[src/rtl/dmem_arbiter_pkg.sv]
// rtl/dmem_arbiter_pkg.sv - shared data-memory defines and requester-id encoding
package dmem_arbiter_pkg;

  // Default data-memory geometry of the CPU
  localparam int DMEM_AW = 8;
  localparam int DMEM_DW = 16;

  // Which requester owns the memory port in the current cycle
  typedef enum logic [1:0] {
    REQ_NONE = 2'b00,
    REQ_CPU  = 2'b01,
    REQ_VGA  = 2'b10
  } req_id_t;

  // Width of a counter that must hold 0..max_val, never narrower than one bit
  function automatic int cnt_width(input int max_val);
    return (max_val < 1) ? 1 : $clog2(max_val + 1);
  endfunction

endpackage

[src/rtl/dmem_arb_fair.sv]
// rtl/dmem_arb_fair.sv - CPU-priority grant decision with bounded VGA wait
module dmem_arb_fair
  import dmem_arbiter_pkg::*;
#(
  parameter int MAX_WAIT = 2
) (
  input  logic clk,
  input  logic reset,
  input  logic cpu_req,
  input  logic vga_req,
  output logic cpu_gnt,
  output logic vga_gnt
);

  localparam int WW = cnt_width(MAX_WAIT);
  localparam logic [WW-1:0] WAIT_MAX = WW'(MAX_WAIT);

  logic [WW-1:0] wait_cnt;
  req_id_t       winner;

  // VGA wins when alone or once it has been denied MAX_WAIT cycles in a row
  always_comb begin
    winner = REQ_NONE;
    if (reset) begin
      if (vga_req && (!cpu_req || (wait_cnt == WAIT_MAX))) begin
        winner = REQ_VGA;
      end else if (cpu_req) begin
        winner = REQ_CPU;
      end
    end
    cpu_gnt = (winner == REQ_CPU);
    vga_gnt = (winner == REQ_VGA);
  end

  // Count consecutive VGA denials; any grant or dropped request starts over
  always_ff @(posedge clk) begin
    if (!reset) begin
      wait_cnt <= '0;
    end else if (!vga_req || vga_gnt) begin
      wait_cnt <= '0;
    end else if (wait_cnt != WAIT_MAX) begin
      wait_cnt <= wait_cnt + WW'(1);
    end
  end

endmodule

[src/rtl/dmem_arbiter.sv]
// rtl/dmem_arbiter.sv - shares the data memory between CPU MEM stage and VGA scanner
module dmem_arbiter
  import dmem_arbiter_pkg::*;
#(
  parameter int AW       = DMEM_AW,
  parameter int DW       = DMEM_DW,
  parameter int MAX_WAIT = 2,
  parameter int CW       = 16
) (
  input  logic          clk,
  input  logic          reset,
  input  logic          cpu_req,
  input  logic          cpu_we,
  input  logic [AW-1:0] cpu_addr,
  input  logic [DW-1:0] cpu_wdata,
  output logic          cpu_gnt,
  output logic          cpu_stall,
  output logic [DW-1:0] cpu_rdata,
  output logic          cpu_rvalid,
  input  logic          vga_req,
  input  logic [AW-1:0] vga_addr,
  output logic          vga_gnt,
  output logic [DW-1:0] vga_rdata,
  output logic          vga_rvalid,
  output logic [AW-1:0] mem_addr,
  output logic          mem_we,
  output logic [DW-1:0] mem_wdata,
  input  logic [DW-1:0] mem_rdata,
  output logic [CW-1:0] stall_cnt
);

  req_id_t       owner;
  logic [AW-1:0] last_addr;

  dmem_arb_fair #(
    .MAX_WAIT(MAX_WAIT)
  ) u_fair (
    .clk    (clk),
    .reset  (reset),
    .cpu_req(cpu_req),
    .vga_req(vga_req),
    .cpu_gnt(cpu_gnt),
    .vga_gnt(vga_gnt)
  );

  // Steer the memory port to the granted requester; idle cycles hold the address and never write
  always_comb begin
    owner     = cpu_gnt ? REQ_CPU : (vga_gnt ? REQ_VGA : REQ_NONE);
    mem_addr  = last_addr;
    mem_we    = 1'b0;
    mem_wdata = cpu_wdata;
    case (owner)
      REQ_CPU: begin
        mem_addr = cpu_addr;
        mem_we   = cpu_we;
      end
      REQ_VGA: mem_addr = vga_addr;
      default: mem_addr = last_addr;
    endcase
  end

  assign cpu_stall = reset && cpu_req && !cpu_gnt;
  assign cpu_rdata = mem_rdata;
  assign vga_rdata = mem_rdata;

  // Remember the last driven address and who owns the read data returning next cycle
  always_ff @(posedge clk) begin
    if (!reset) begin
      last_addr  <= '0;
      cpu_rvalid <= 1'b0;
      vga_rvalid <= 1'b0;
    end else begin
      last_addr  <= mem_addr;
      cpu_rvalid <= cpu_gnt && !cpu_we;
      vga_rvalid <= vga_gnt;
    end
  end

  // Saturating count of pipeline-stall cycles
  always_ff @(posedge clk) begin
    if (!reset) begin
      stall_cnt <= '0;
    end else if (cpu_stall && (stall_cnt != {CW{1'b1}})) begin
      stall_cnt <= stall_cnt + CW'(1);
    end
  end

endmodule

[config.mk]
export PLATFORM = asap7
export DESIGN_NAME = dmem_arbiter
export DESIGN_NICKNAME = d
export VERILOG_FILES = /design/src/rtl/dmem_arbiter_pkg.sv /design/src/rtl/dmem_arb_fair.sv /design/src/rtl/dmem_arbiter.sv
export SDC_FILE = /design/constraint.sdc
export NUM_CORES = 1
export LEC_CHECK = 0
export ABC_AREA = 1
export BUFFER_PORTS_ARGS = -buffer_cell BUFx4_ASAP7_75t_R
export CAP_MARGIN = 20
export CORE_MARGIN = 1
export CORE_UTILIZATION = 45
export CORNER = WC
export DETAILED_ROUTE_END_ITERATION = 16
export PLACE_DENSITY = 0.83
export SLEW_MARGIN = 20
export SYNTH_ARGS = -nofsm -noshare
export SYNTH_HDL_FRONTEND = slang
export SYNTH_SLANG_ARGS = --single-unit
export TNS_END_PERCENT = 10
[constraint.sdc]
# times in ps, capacitances in fF
create_clock -name clk -period 465 [get_ports clk]
set_clock_uncertainty 5 [all_clocks]
set_input_delay 0 -clock clk [delete_from_list [all_inputs] [get_ports clk]]
set_output_delay 0 -clock clk [all_outputs]
set_load 2 [all_outputs]
==> run_results.csv, run 1 <==
group,metric,value,unit
status,status,"finished, final reports clean",
clocking,cts_buffer_depth,2,
sta,fmax,2270,MHz
global_route,grt_pass1_wl,914,um
die,core_area,57.6,sq um
placed_design,post_dp_cell_area,29.2,sq um
power,p_per_area,3170,mW/mm^2
die,die_y,9.65,um
layout,multi_input_area,12.6,sq um
synthesis,yosys_warnings,1,
drt,drt-initial-drc-count,32,
synthesis,synth_area_leaders,"DFFHQNx1 31%, BUFx2 14%, AOI21x1 11%",
synthesis,syn_nets,290,
synthesis,yosysSeqAreaShare,31.0,%
drt,wl_per_cell,1.52,um
sta,rsz0062_at_grt,"false",
clocking,cts_sinks,28,
placed_design,port_buffers,50,
synthesis,yosys.area.top_type,"DFFHQNx1",
synthesis,syn_area,26.3,sq um
worst_setup_path,end_kind,"primary output",
die,die_area,93.1,sq um
power,p_leak,476,nW
synthesis,synthCells,237,
synthesis,yosys.area.top_type_share,31.0,%
drt,drt.antenna.violating_nets,0,
sta,relSlewSlack,47.9,%
worst_setup_path,worstPathArrival,436,ps
sta,finalHoldViolCount,0,
worst_setup_path,required,460,ps
die,num_rows,28,
worst_setup_path,worstSetupStartpointType,"flop",
synthesis,ys_ff_latch,28,
sta,slew_viol_final,0,
synthesis,synth.avg_cell_area,0.111,sq um
layout,fin_nets,379,
layout,syn2layout_area_growth,35.6,%
drt,drc,0,
clocking,clkSlewWorstSetupHoldPaths,80,ps
clocking,cts_root_buffer,"BUFx2",
clocking,numCtsBuffers,3,
sta,period_share,94.9,%
global_route,grt_pass1_vias,2336,
layout,design_area,35.7,sq um
sta,worstMarginPinSlew,167,ps
clocking,cts_tree,"done",
die,die_w,9.65,um
layout,fillers,293,
sta,finalSetupTns,0,ps
layout,num_antenna_cells,0,
sta,final-setup-viol-count,0,
worst_setup_path,path_class,"flop to primary output",
power,peakVddDrop,1.20,mV
drt,num_vias,2200,
die,io_pins,131,
clocking,cts_setup_buffers,0,
placed_design,pre_cts_ws,61.2,ps
sta,final.min_clock_period,441,ps
synthesis,ys_types,19,
clocking,htreeDepth,1,
global_route,grt_max_degree,17,
synthesis,yosysMostFrequentCell,"BUFx2",
placed_design,place.gp.congestion,0.524,
sta,timing.final.ws_setup,23.6,ps
die,initial_core_util,45.8,%
synthesis,ys_dominant_reg_cell,"DFFHQNx1",
drt,finalWirelength,579,um
layout,drive_gt1_share,47.7,%
synthesis,synthTopCellsByCount,"52 x BUFx2, 32 x INVx1, 28 x DFFHQNx1, 28 x NAND2x1, 25 x AOI21x1",
worst_hold_path,hold_path_class,"input pin to flop",
placed_design,hpwl,362,um
run,cap_violations,0,
synthesis,synthArstFlopShare,0,%
layout,regArea,8.16,sq um
drt,first_pass_iters,3,
drt,via_per_inst,5.77,
worst_setup_path,crit_fanout,9,
global_route,track_usage,7.81,%
global_route,grt_overflow,0,
clocking,insertion_delay,81,ps
## registers in the layout, indices dropped and copies added (netlist names)
register,flops
vga_rvalid,1
u_fair.wait_cnt,2
cpu_rvalid,1
stall_cnt,16
last_addr,8
## through the flow
step	hold slack [ps]	total power [mW]	utilization [%]	std cells
2_1_floorplan	-9.65	0.0787	-	237
3_3_place_gp	-4.96	0.0784	50.8	292
3_5_place_dp	-4.96	0.0785	50.8	292
4_1_cts	1.21	0.113	62.0	381
5_1_grt	0.156	0.117	62.1	381
6_report	1.36	0.113	62.1	381
## cell type report
type | count | share of cell area [%]
multi-input combinational | 121 | 35.3
timing repair buffer | 138 | 32.2
sequential | 28 | 22.8
tap | 56 | 4.57
inverter | 34 | 4.28
clock buffer | 3 | 0.612
clock inverter | 1 | 0.204
## worst max-delay path, cell delays in order (launching register included)
cell	delay, ps
DFFHQNx1	97
INVx1	34
NOR2x1	32
NAND2x1	31
NAND2x1	28
INVx3	36
AOI22x1	30
NAND2x1	27
BUFx4	41
## report_power, final
part           total (mW)  switching [mW]  leakage [nW]  internal [mW]
logic              0.0320          0.0153           400         0.0164
registers          0.0578        0.000369          72.2         0.0574
clock network      0.0236          0.0175          3.89        0.00609
total               0.113          0.0331           476         0.0798
## placed cells by master (no fill, tap or decap)
master | synthesis | final
INVx1 | 32 | 32
OA21x2 | 1 | 1
DFFHQNx1 | 28 | 28
NAND3x1 | 2 | 2
NOR2x2 | 2 | 2
AO21x1 | 5 | 5
INVx3 | 0 | 2
AND3x2 | 0 | 1
AND3x1 | 5 | 4
AND5x1 | 2 | 2
NOR2x1 | 24 | 24
BUFx2 | 52 | 91
NAND2x1 | 28 | 28
AND2x2 | 6 | 6
AOI21x1 | 25 | 25
OAI21x1 | 11 | 11
AOI22x1 | 8 | 8
AOI211x1 | 1 | 1
BUFx4 | 0 | 50
NAND2x2 | 1 | 1
INVx2 | 2 | 1
## path summary, 6_finish.rpt
path	start	to	slack, ps	depth (start not counted)
max	u_fair.wait_cnt[0]$_SDFFE_PP0P_	mem_addr[7]	24	8
min	reset	vga_rvalid$_SDFF_PN0_	1	4
max reg2reg	stall_cnt[0]$_SDFFE_PN0P_	stall_cnt[4]$_SDFFE_PN0P_	48	7
min reg2reg	stall_cnt[15]$_SDFFE_PN0P_	stall_cnt[15]$_SDFFE_PN0P_	82	1
## per-layer routing
layer | GRT usage [%] | up-vias | wire (um)
M7 | 0 | - | 0
M3 | 16.4 | 169 | 286
M1 | - | 871 | -
M5 | 5.30 | 0 | 62
M6 | 0 | 0 | 0
M4 | 3.22 | 96 | 71
M2 | 13.3 | 1064 | 159
## what timing repair did
item,CTS,global route
hold endpoints to repair,67,0
setup endpoints to repair,0,8
hold buffers,85,0
resized for setup,0,2
## logic make-up (layout without fill, tap and decap cells)
family,Yosys count,in the layout,share of synthesized area (%)
flip-flops,28,28,31.0
buffers and inverters,88,176,21.3
AO/OA/AOI/OAI,51,51,23.1
AND/OR/NAND/NOR,70,70,24.7
(Power assumes the default switching activity.)
==> run 2, diff against run 1 <==
--- a/config.mk
+++ b/config.mk
@@ -9,10 +9,10 @@
 export BUFFER_PORTS_ARGS = -buffer_cell BUFx4_ASAP7_75t_R
 export CAP_MARGIN = 20
 export CORE_MARGIN = 1
-export CORE_UTILIZATION = 45
+export CORE_UTILIZATION = 48
 export CORNER = WC
 export DETAILED_ROUTE_END_ITERATION = 16
-export PLACE_DENSITY = 0.83
+export PLACE_DENSITY = 0.87
 export SLEW_MARGIN = 20
 export SYNTH_ARGS = -nofsm -noshare
 export SYNTH_HDL_FRONTEND = slang
==> constraint.sdc (replaced) <==
# times in ps, capacitances in fF
create_clock -name clk -period 510 [get_ports clk]
set_clock_uncertainty 5 [all_clocks]
set_input_delay 0 -clock clk [delete_from_list [all_inputs] [get_ports clk]]
set_output_delay 0 -clock clk [all_outputs]
set_load 2 [all_outputs]
==> run 2 against run 1 <==
Effect of this change: final cell count fell by 2.1%; non-clock buffer count fell by 6; core utilization rose by 3.7 points; first-iteration DRC count rose by 3.1%; design area fell by 1.5%; register-to-register slack improved by 53 ps; worst setup slack improved by 20 ps; flip-flop and latch count did not move; worst hold slack improved by 9.7 ps; clock power fell by 9.7%; critical path depth fell by 2; critical path type unchanged; highest routed layer unchanged.
==> run_results.csv, run 2 (synthesis gave the netlist of run 1 again) <==
group,metric,value,unit
clocking,numCtsBuffers,3,
sta,final.min_clock_period,467,ps
layout,multi_input_area,12.6,sq um
sta,hold_ws,11.0,ps
clocking,insertion_delay,79,ps
drt,first_pass_iters,3,
clocking,cts_tree,"done",
status,status,"finished, final reports clean",
sta,fmax,2140,MHz
clocking,cts_hold_buf,79,
power,p_leak,467,nW
worst_setup_path,path_class,"flop to primary output",
layout,largest_reg_flops,16,
drt,top_layer,"M5",
drt,num_vias,2180,
clocking,cts_buffer_depth,2,
global_route,grt_pass1_vias,2241,
layout,top_regs,"stall_cnt x16, last_addr x8, u_fair.wait_cnt x2",
worst_setup_path,timing.rr.start,"stall_cnt[0]$_SDFFE_PN0P_",
power,p_per_area,2910,mW/mm^2
worst_setup_path,cp_top_family,"simple AND/OR/NAND/NOR gates",
drt,m2Wirelength,165,um
layout,fillers,259,
worst_setup_path,reg2reg_depth,7,
worst_setup_path,worstSetupStartpointType,"flop",
drt,dr_wl_m3,285,um
worst_hold_path,hold_end,"last_addr[6]$_SDFF_PN0_",
die,die_y,9.41,um
worst_setup_path,end_kind,"primary output",
clocking,cts_setup_buffers,0,
drt,wl_m4,64,um
clocking,cts_root_buffer,"BUFx2",
drt,drc,0,
clocking,htreeDepth,1,
worst_setup_path,r2r-end,"stall_cnt[4]$_SDFFE_PN0P_",
worst_setup_path,reg2reg_slack,101,ps
layout,final_core_util,65.8,%
worst_hold_path,min_from,"cpu_addr[6]",
drt,drt-initial-drc-count,33,
drt,finalWirelength,575,um
sta,relSlewSlack,47.6,%
sta,final-setup-viol-count,0,
layout,top_register,"stall_cnt",
layout,final_common_cell,"BUFx2",
global_route,grt_max_degree,17,
worst_hold_path,hold_path_class,"input pin to flop",
layout,regArea,8.16,sq um
clocking,cts_sinks,28,
die,num_rows,27,
worst_hold_path,hold_depth,5,
global_route,track_usage,8.04,%
layout,syn2layout_area_growth,33.6,%
layout,final_cell_mix,"85 x BUFx2, 50 x BUFx4, 32 x INVx1, 28 x NAND2x1, 28 x DFFHQNx1",
sta,worstMarginPinSlew,168,ps
placed_design,hpwl,357,um
layout,design_area,35.2,sq um
worst_setup_path,crit_chain,"INVx1 -> OAI21x1 -> AND3x1 -> AOI22x1 -> NAND2x1 -> BUFx4",
placed_design,place.gp.congestion,0.522,
run,cap_violations,0,
layout,drive_gt1_share,46.4,%
sta,finalSetupTns,0,ps
worst_setup_path,critPathSlowestCell,"AND3x1",
drt,wl_per_cell,1.54,um
worst_setup_path,worstPathArrival,462,ps
sta,finalHoldViolCount,0,
sta,slew_viol_final,0,
worst_setup_path,crit_buf_inv,2,
placed_design,post_dp_cell_area,29.2,sq um
die,die_area,88.5,sq um
placed_design,port_buffers,50,
power,peakVddDrop,1.10,mV
layout,num_antenna_cells,0,
global_route,grt_overflow,0,
die,die_w,9.41,um
die,io_pins,131,
worst_setup_path,required,505,ps
die,initial_core_util,49.2,%
global_route,grt_pass1_wl,922,um
sta,rsz0062_at_grt,"false",
worst_setup_path,crit_fanout,9,
worst_setup_path,cp_num_cells,6,
layout,fin_nets,373,
worst_setup_path,cp_slowest_stage_delay,105,ps
drt,drt.antenna.violating_nets,0,
drt,via_per_inst,5.84,
die,core_area,53.5,sq um
sta,period_share,91.5,%
clocking,cts_resized,0,
clocking,clkSlewWorstSetupHoldPaths,78,ps
run 2: cell types whose count changed in the layout (fill, tap and decap cells not counted):
cell    delta
BUFx2      -6
AND3x1     +1
AND3x2     -1
INVx2      +1
INVx3      -1
run 2: how the worst max path moves through the flow:
stage | from | end | slack [ps]
finish | u_fair.wait_cnt[0]$_SDFFE_PP0P_ | mem_addr[3] | 43
global route | u_fair.wait_cnt[0]$_SDFFE_PP0P_ | mem_addr[3] | 30
CTS | u_fair.wait_cnt[0]$_SDFFE_PP0P_ | mem_addr[5] | 50
detailed placement | stall_cnt[0]$_SDFFE_PN0P_ | stall_cnt[4]$_SDFFE_PN0P_ | 105
global placement | stall_cnt[6]$_SDFFE_PN0P_ | stall_cnt[4]$_SDFFE_PN0P_ | 114
floorplan | stall_cnt[0]$_SDFFE_PN0P_ | stall_cnt[6]$_SDFFE_PN0P_ | 138
run 2: tightest hold or removal path: cells and delay by family:
kind,cells,cell delay [ps]
buffers and inverters,3,89
AND/OR/NAND/NOR,1,24
AO/OA/AOI/OAI,1,17
run 2: power breakdown:
part	total [mW]	switching, mW	leakage (nW)	internal (mW)
clock	0.0213	0.0158	3.89	0.00554
combinational	0.0284	0.0138	391	0.0143
sequential	0.0527	0.000355	72.2	0.0523
total	0.102	0.0299	467	0.0721
run 2: area by class of cell:
type | instances | area share [%]
multi-input cells | 121 | 35.7
well taps | 54 | 4.47
clock buffers | 3 | 0.621
repair buffers | 132 | 31.5
flip-flops and latches | 28 | 23.2
inverters | 34 | 4.31
clock inverters | 1 | 0.207
run 2: routing by layer:
metal / track usage, % / vias up
M1: - / 859
M2: 13.8 / 1057
M3: 16.9 / 174
M4: 3.07 / 90
M5: 5.60 / 0
M6: 0 / 0
M7: 0 / -
run 2: through the flow:
step                      cells  worst slack [ps]  total power [mW]
final                       373              43.5             0.102
after detailed placement    290               105            0.0716
after global routing        373              30.2             0.105
after global placement      290               114            0.0715
after floorplan             237               138            0.0718
after CTS                   373              49.9             0.103
==> run 3, diff against run 2 <==
--- a/config.mk
+++ b/config.mk
@@ -12,7 +12,7 @@
 export CORE_UTILIZATION = 48
 export CORNER = WC
 export DETAILED_ROUTE_END_ITERATION = 16
-export PLACE_DENSITY = 0.87
+export PLACE_DENSITY = 0.95
 export SLEW_MARGIN = 20
 export SYNTH_ARGS = -nofsm -noshare
 export SYNTH_HDL_FRONTEND = slang
==> run 3 against run 2 <==
Effect of this change: clock power hardly changed; sequential share of layout area is 0.38 points lower; final cell count is 1.9% higher; critical path depth is 2 higher; die area stayed put; core utilization is 1.1 points higher; flip-flop and latch count stayed put; register-to-register slack worse by 40 ps; critical path type unchanged.
==> run_results.csv, run 3 (synthesis gave the netlist of run 1 again) <==
group,metric,value,unit
power,peakVddDrop,1.04,mV
clocking,cts_root_buffer,"BUFx2",
worst_setup_path,crit_fanout,9,
global_route,grt_max_degree,17,
layout,layout.cells.non_filler,380,
drt,drt-initial-drc-count,25,
sta,rsz0062_at_grt,"false",
layout,top_register,"stall_cnt",
sta,final-setup-viol-count,0,
global_route,grt_pass1_wl,1.00,mm
die,die_w,9.41,um
clocking,cts_setup_buffers,0,
placed_design,hpwl,356,um
drt,wl_m4,78,um
sta,slew_viol_final,0,
placed_design,dpl.cell_count,290,
sta,relSlewSlack,47.6,%
layout,syn2layout_area_growth,35.9,%
drt,m2Wirelength,184,um
sta,final.min_clock_period,472,ps
clocking,clkSlewWorstSetupHoldPaths,80,ps
drt,wl_per_cell,1.66,um
layout,top_regs,"stall_cnt x16, last_addr x8, u_fair.wait_cnt x2",
drt,via_per_inst,5.82,
drt,first_pass_iters,3,
layout,largest_reg_flops,16,
clocking,numCtsBuffers,3,
die,initial_core_util,49.2,%
placed_design,place.gp.congestion,0.515,
clocking,cts_resized,0,
global_route,grt_pass1_vias,2355,
layout,drive_gt1_share,47.5,%
layout,fin_nets,380,
layout,num_antenna_cells,0,
power,p_switching,30.6,uW
drt,drt.antenna.violating_nets,0,
drt,dr_wl_m3,313,um
drt,num_vias,2211,
sta,period_share,92.5,%
die,die_y,9.41,um
power,comb_power_share,28.6,%
global_route,grt_overflow,0,
power,p_leak,480,nW
clocking,cts_sinks,28,
worst_setup_path,required,505,ps
layout,final_cell_mix,"91 x BUFx2, 50 x BUFx4, 32 x INVx1, 28 x NAND2x1, 28 x DFFHQNx1",
drt,drc,0,
power,seqPwrFrac,50.8,%
sta,fmax,2120,MHz
clocking,cts_hold_buf,86,
die,die_area,88.5,sq um
run,cap_violations,0,
worst_setup_path,end_kind,"primary output",
power,p_int,72.8,uW
clocking,cts_buffer_depth,2,
die,num_rows,27,
worst_setup_path,startpoint,"u_fair.wait_cnt[0]$_SDFFE_PP0P_",
placed_design,port_buffers,50,
status,status,"finished, final reports clean",
power,p_per_area,2900,mW/mm^2
worst_setup_path,timing.rr.start,"stall_cnt[1]$_SDFFE_PN0P_",
clocking,cts_tree,"done",
power,p_sw_share,29.4,%
clocking,htreeDepth,1,
sta,finalSetupTns,0,ps
power,p_clk_share,20.6,%
worst_setup_path,worstSetupStartpointType,"flop",
layout,final_common_cell,"BUFx2",
drt,finalWirelength,631,um
sta,finalHoldViolCount,0,
sta,worstMarginPinSlew,168,ps
worst_hold_path,hold_path_class,"input pin to flop",
global_route,track_usage,8.90,%
die,core_area,53.5,sq um
worst_hold_path,min_from,"vga_addr[5]",
die,io_pins,131,
clocking,insertion_delay,81,ps
worst_setup_path,worstPathArrival,467,ps
worst_setup_path,path_class,"flop to primary output",
power,p_total,104,uW
[run 3: changes by cell type in the layout (fill, tap and decap cells not counted), sizes merged]
| cell | change |
|---|---|
| BUF | +7 |
[run 3: area by class of cell]
class	instances	area, sq um
clock buffer	3	0.219
clock inverter	1	0.0729
fill	258	17.7
inverter	34	1.52
multi-input combinational	121	12.6
sequential	28	8.16
tap	54	1.57
timing repair buffer	139	11.7
[run 3: critical path, stage by stage, from the launching register on]
cell and delay [ps]:
DFFHQNx1 100, INVx1 36, NOR2x1 34, NAND2x1 34, NAND2x1 27, INVx2 44
NAND2x1 38, NAND2x1 28, BUFx4 41
[run 3: worst paths after layout]
check / cells after the start / endpoint / slack, ps
hold / removal: 5 / last_addr[5]$_SDFF_PN0_ / 7
setup / recovery: 8 / mem_addr[6] / 38
hold reg to reg: 1 / stall_cnt[15]$_SDFFE_PN0P_ / 87
setup reg to reg: 7 / stall_cnt[6]$_SDFFE_PN0P_ / 60
[run 3: stage by stage]
| stage | setup slack, ps | instance area (sq um) | hold WS, ps | utilization, % |
|---|---|---|---|---|
| final | 38.2 | 35.8 | 6.62 | 66.9 |
| after floorplan | 138 | 26.3 | -9.65 | - |
| after global placement | 88.2 | 29.2 | -4.96 | 54.6 |
| after CTS | 55.4 | 35.8 | 5.76 | 66.9 |
| after global routing | 21.4 | 35.8 | 6.65 | 66.9 |
| after detailed placement | 77.0 | 29.2 | -4.96 | 54.6 |
[run 3: power groups by stage]
stage	clock network [mW]	registers [mW]	logic, mW
after global routing	0.0228	0.0529	0.0309
after floorplan	0	0.0547	0.0170
final	0.0214	0.0528	0.0297
after CTS	0.0219	0.0527	0.0291
after global placement	0	0.0548	0.0167
after detailed placement	0	0.0548	0.0168
[run 3: routing by layer]
layer	share of wire, %	vias up	global-route usage (%)
M1	-	873	-
M4	12	80	3.73
M6	0	0	0
M3	50	203	19.1
M7	0	-	0
M5	8.7	0	5.50
M2	29	1055	15.1
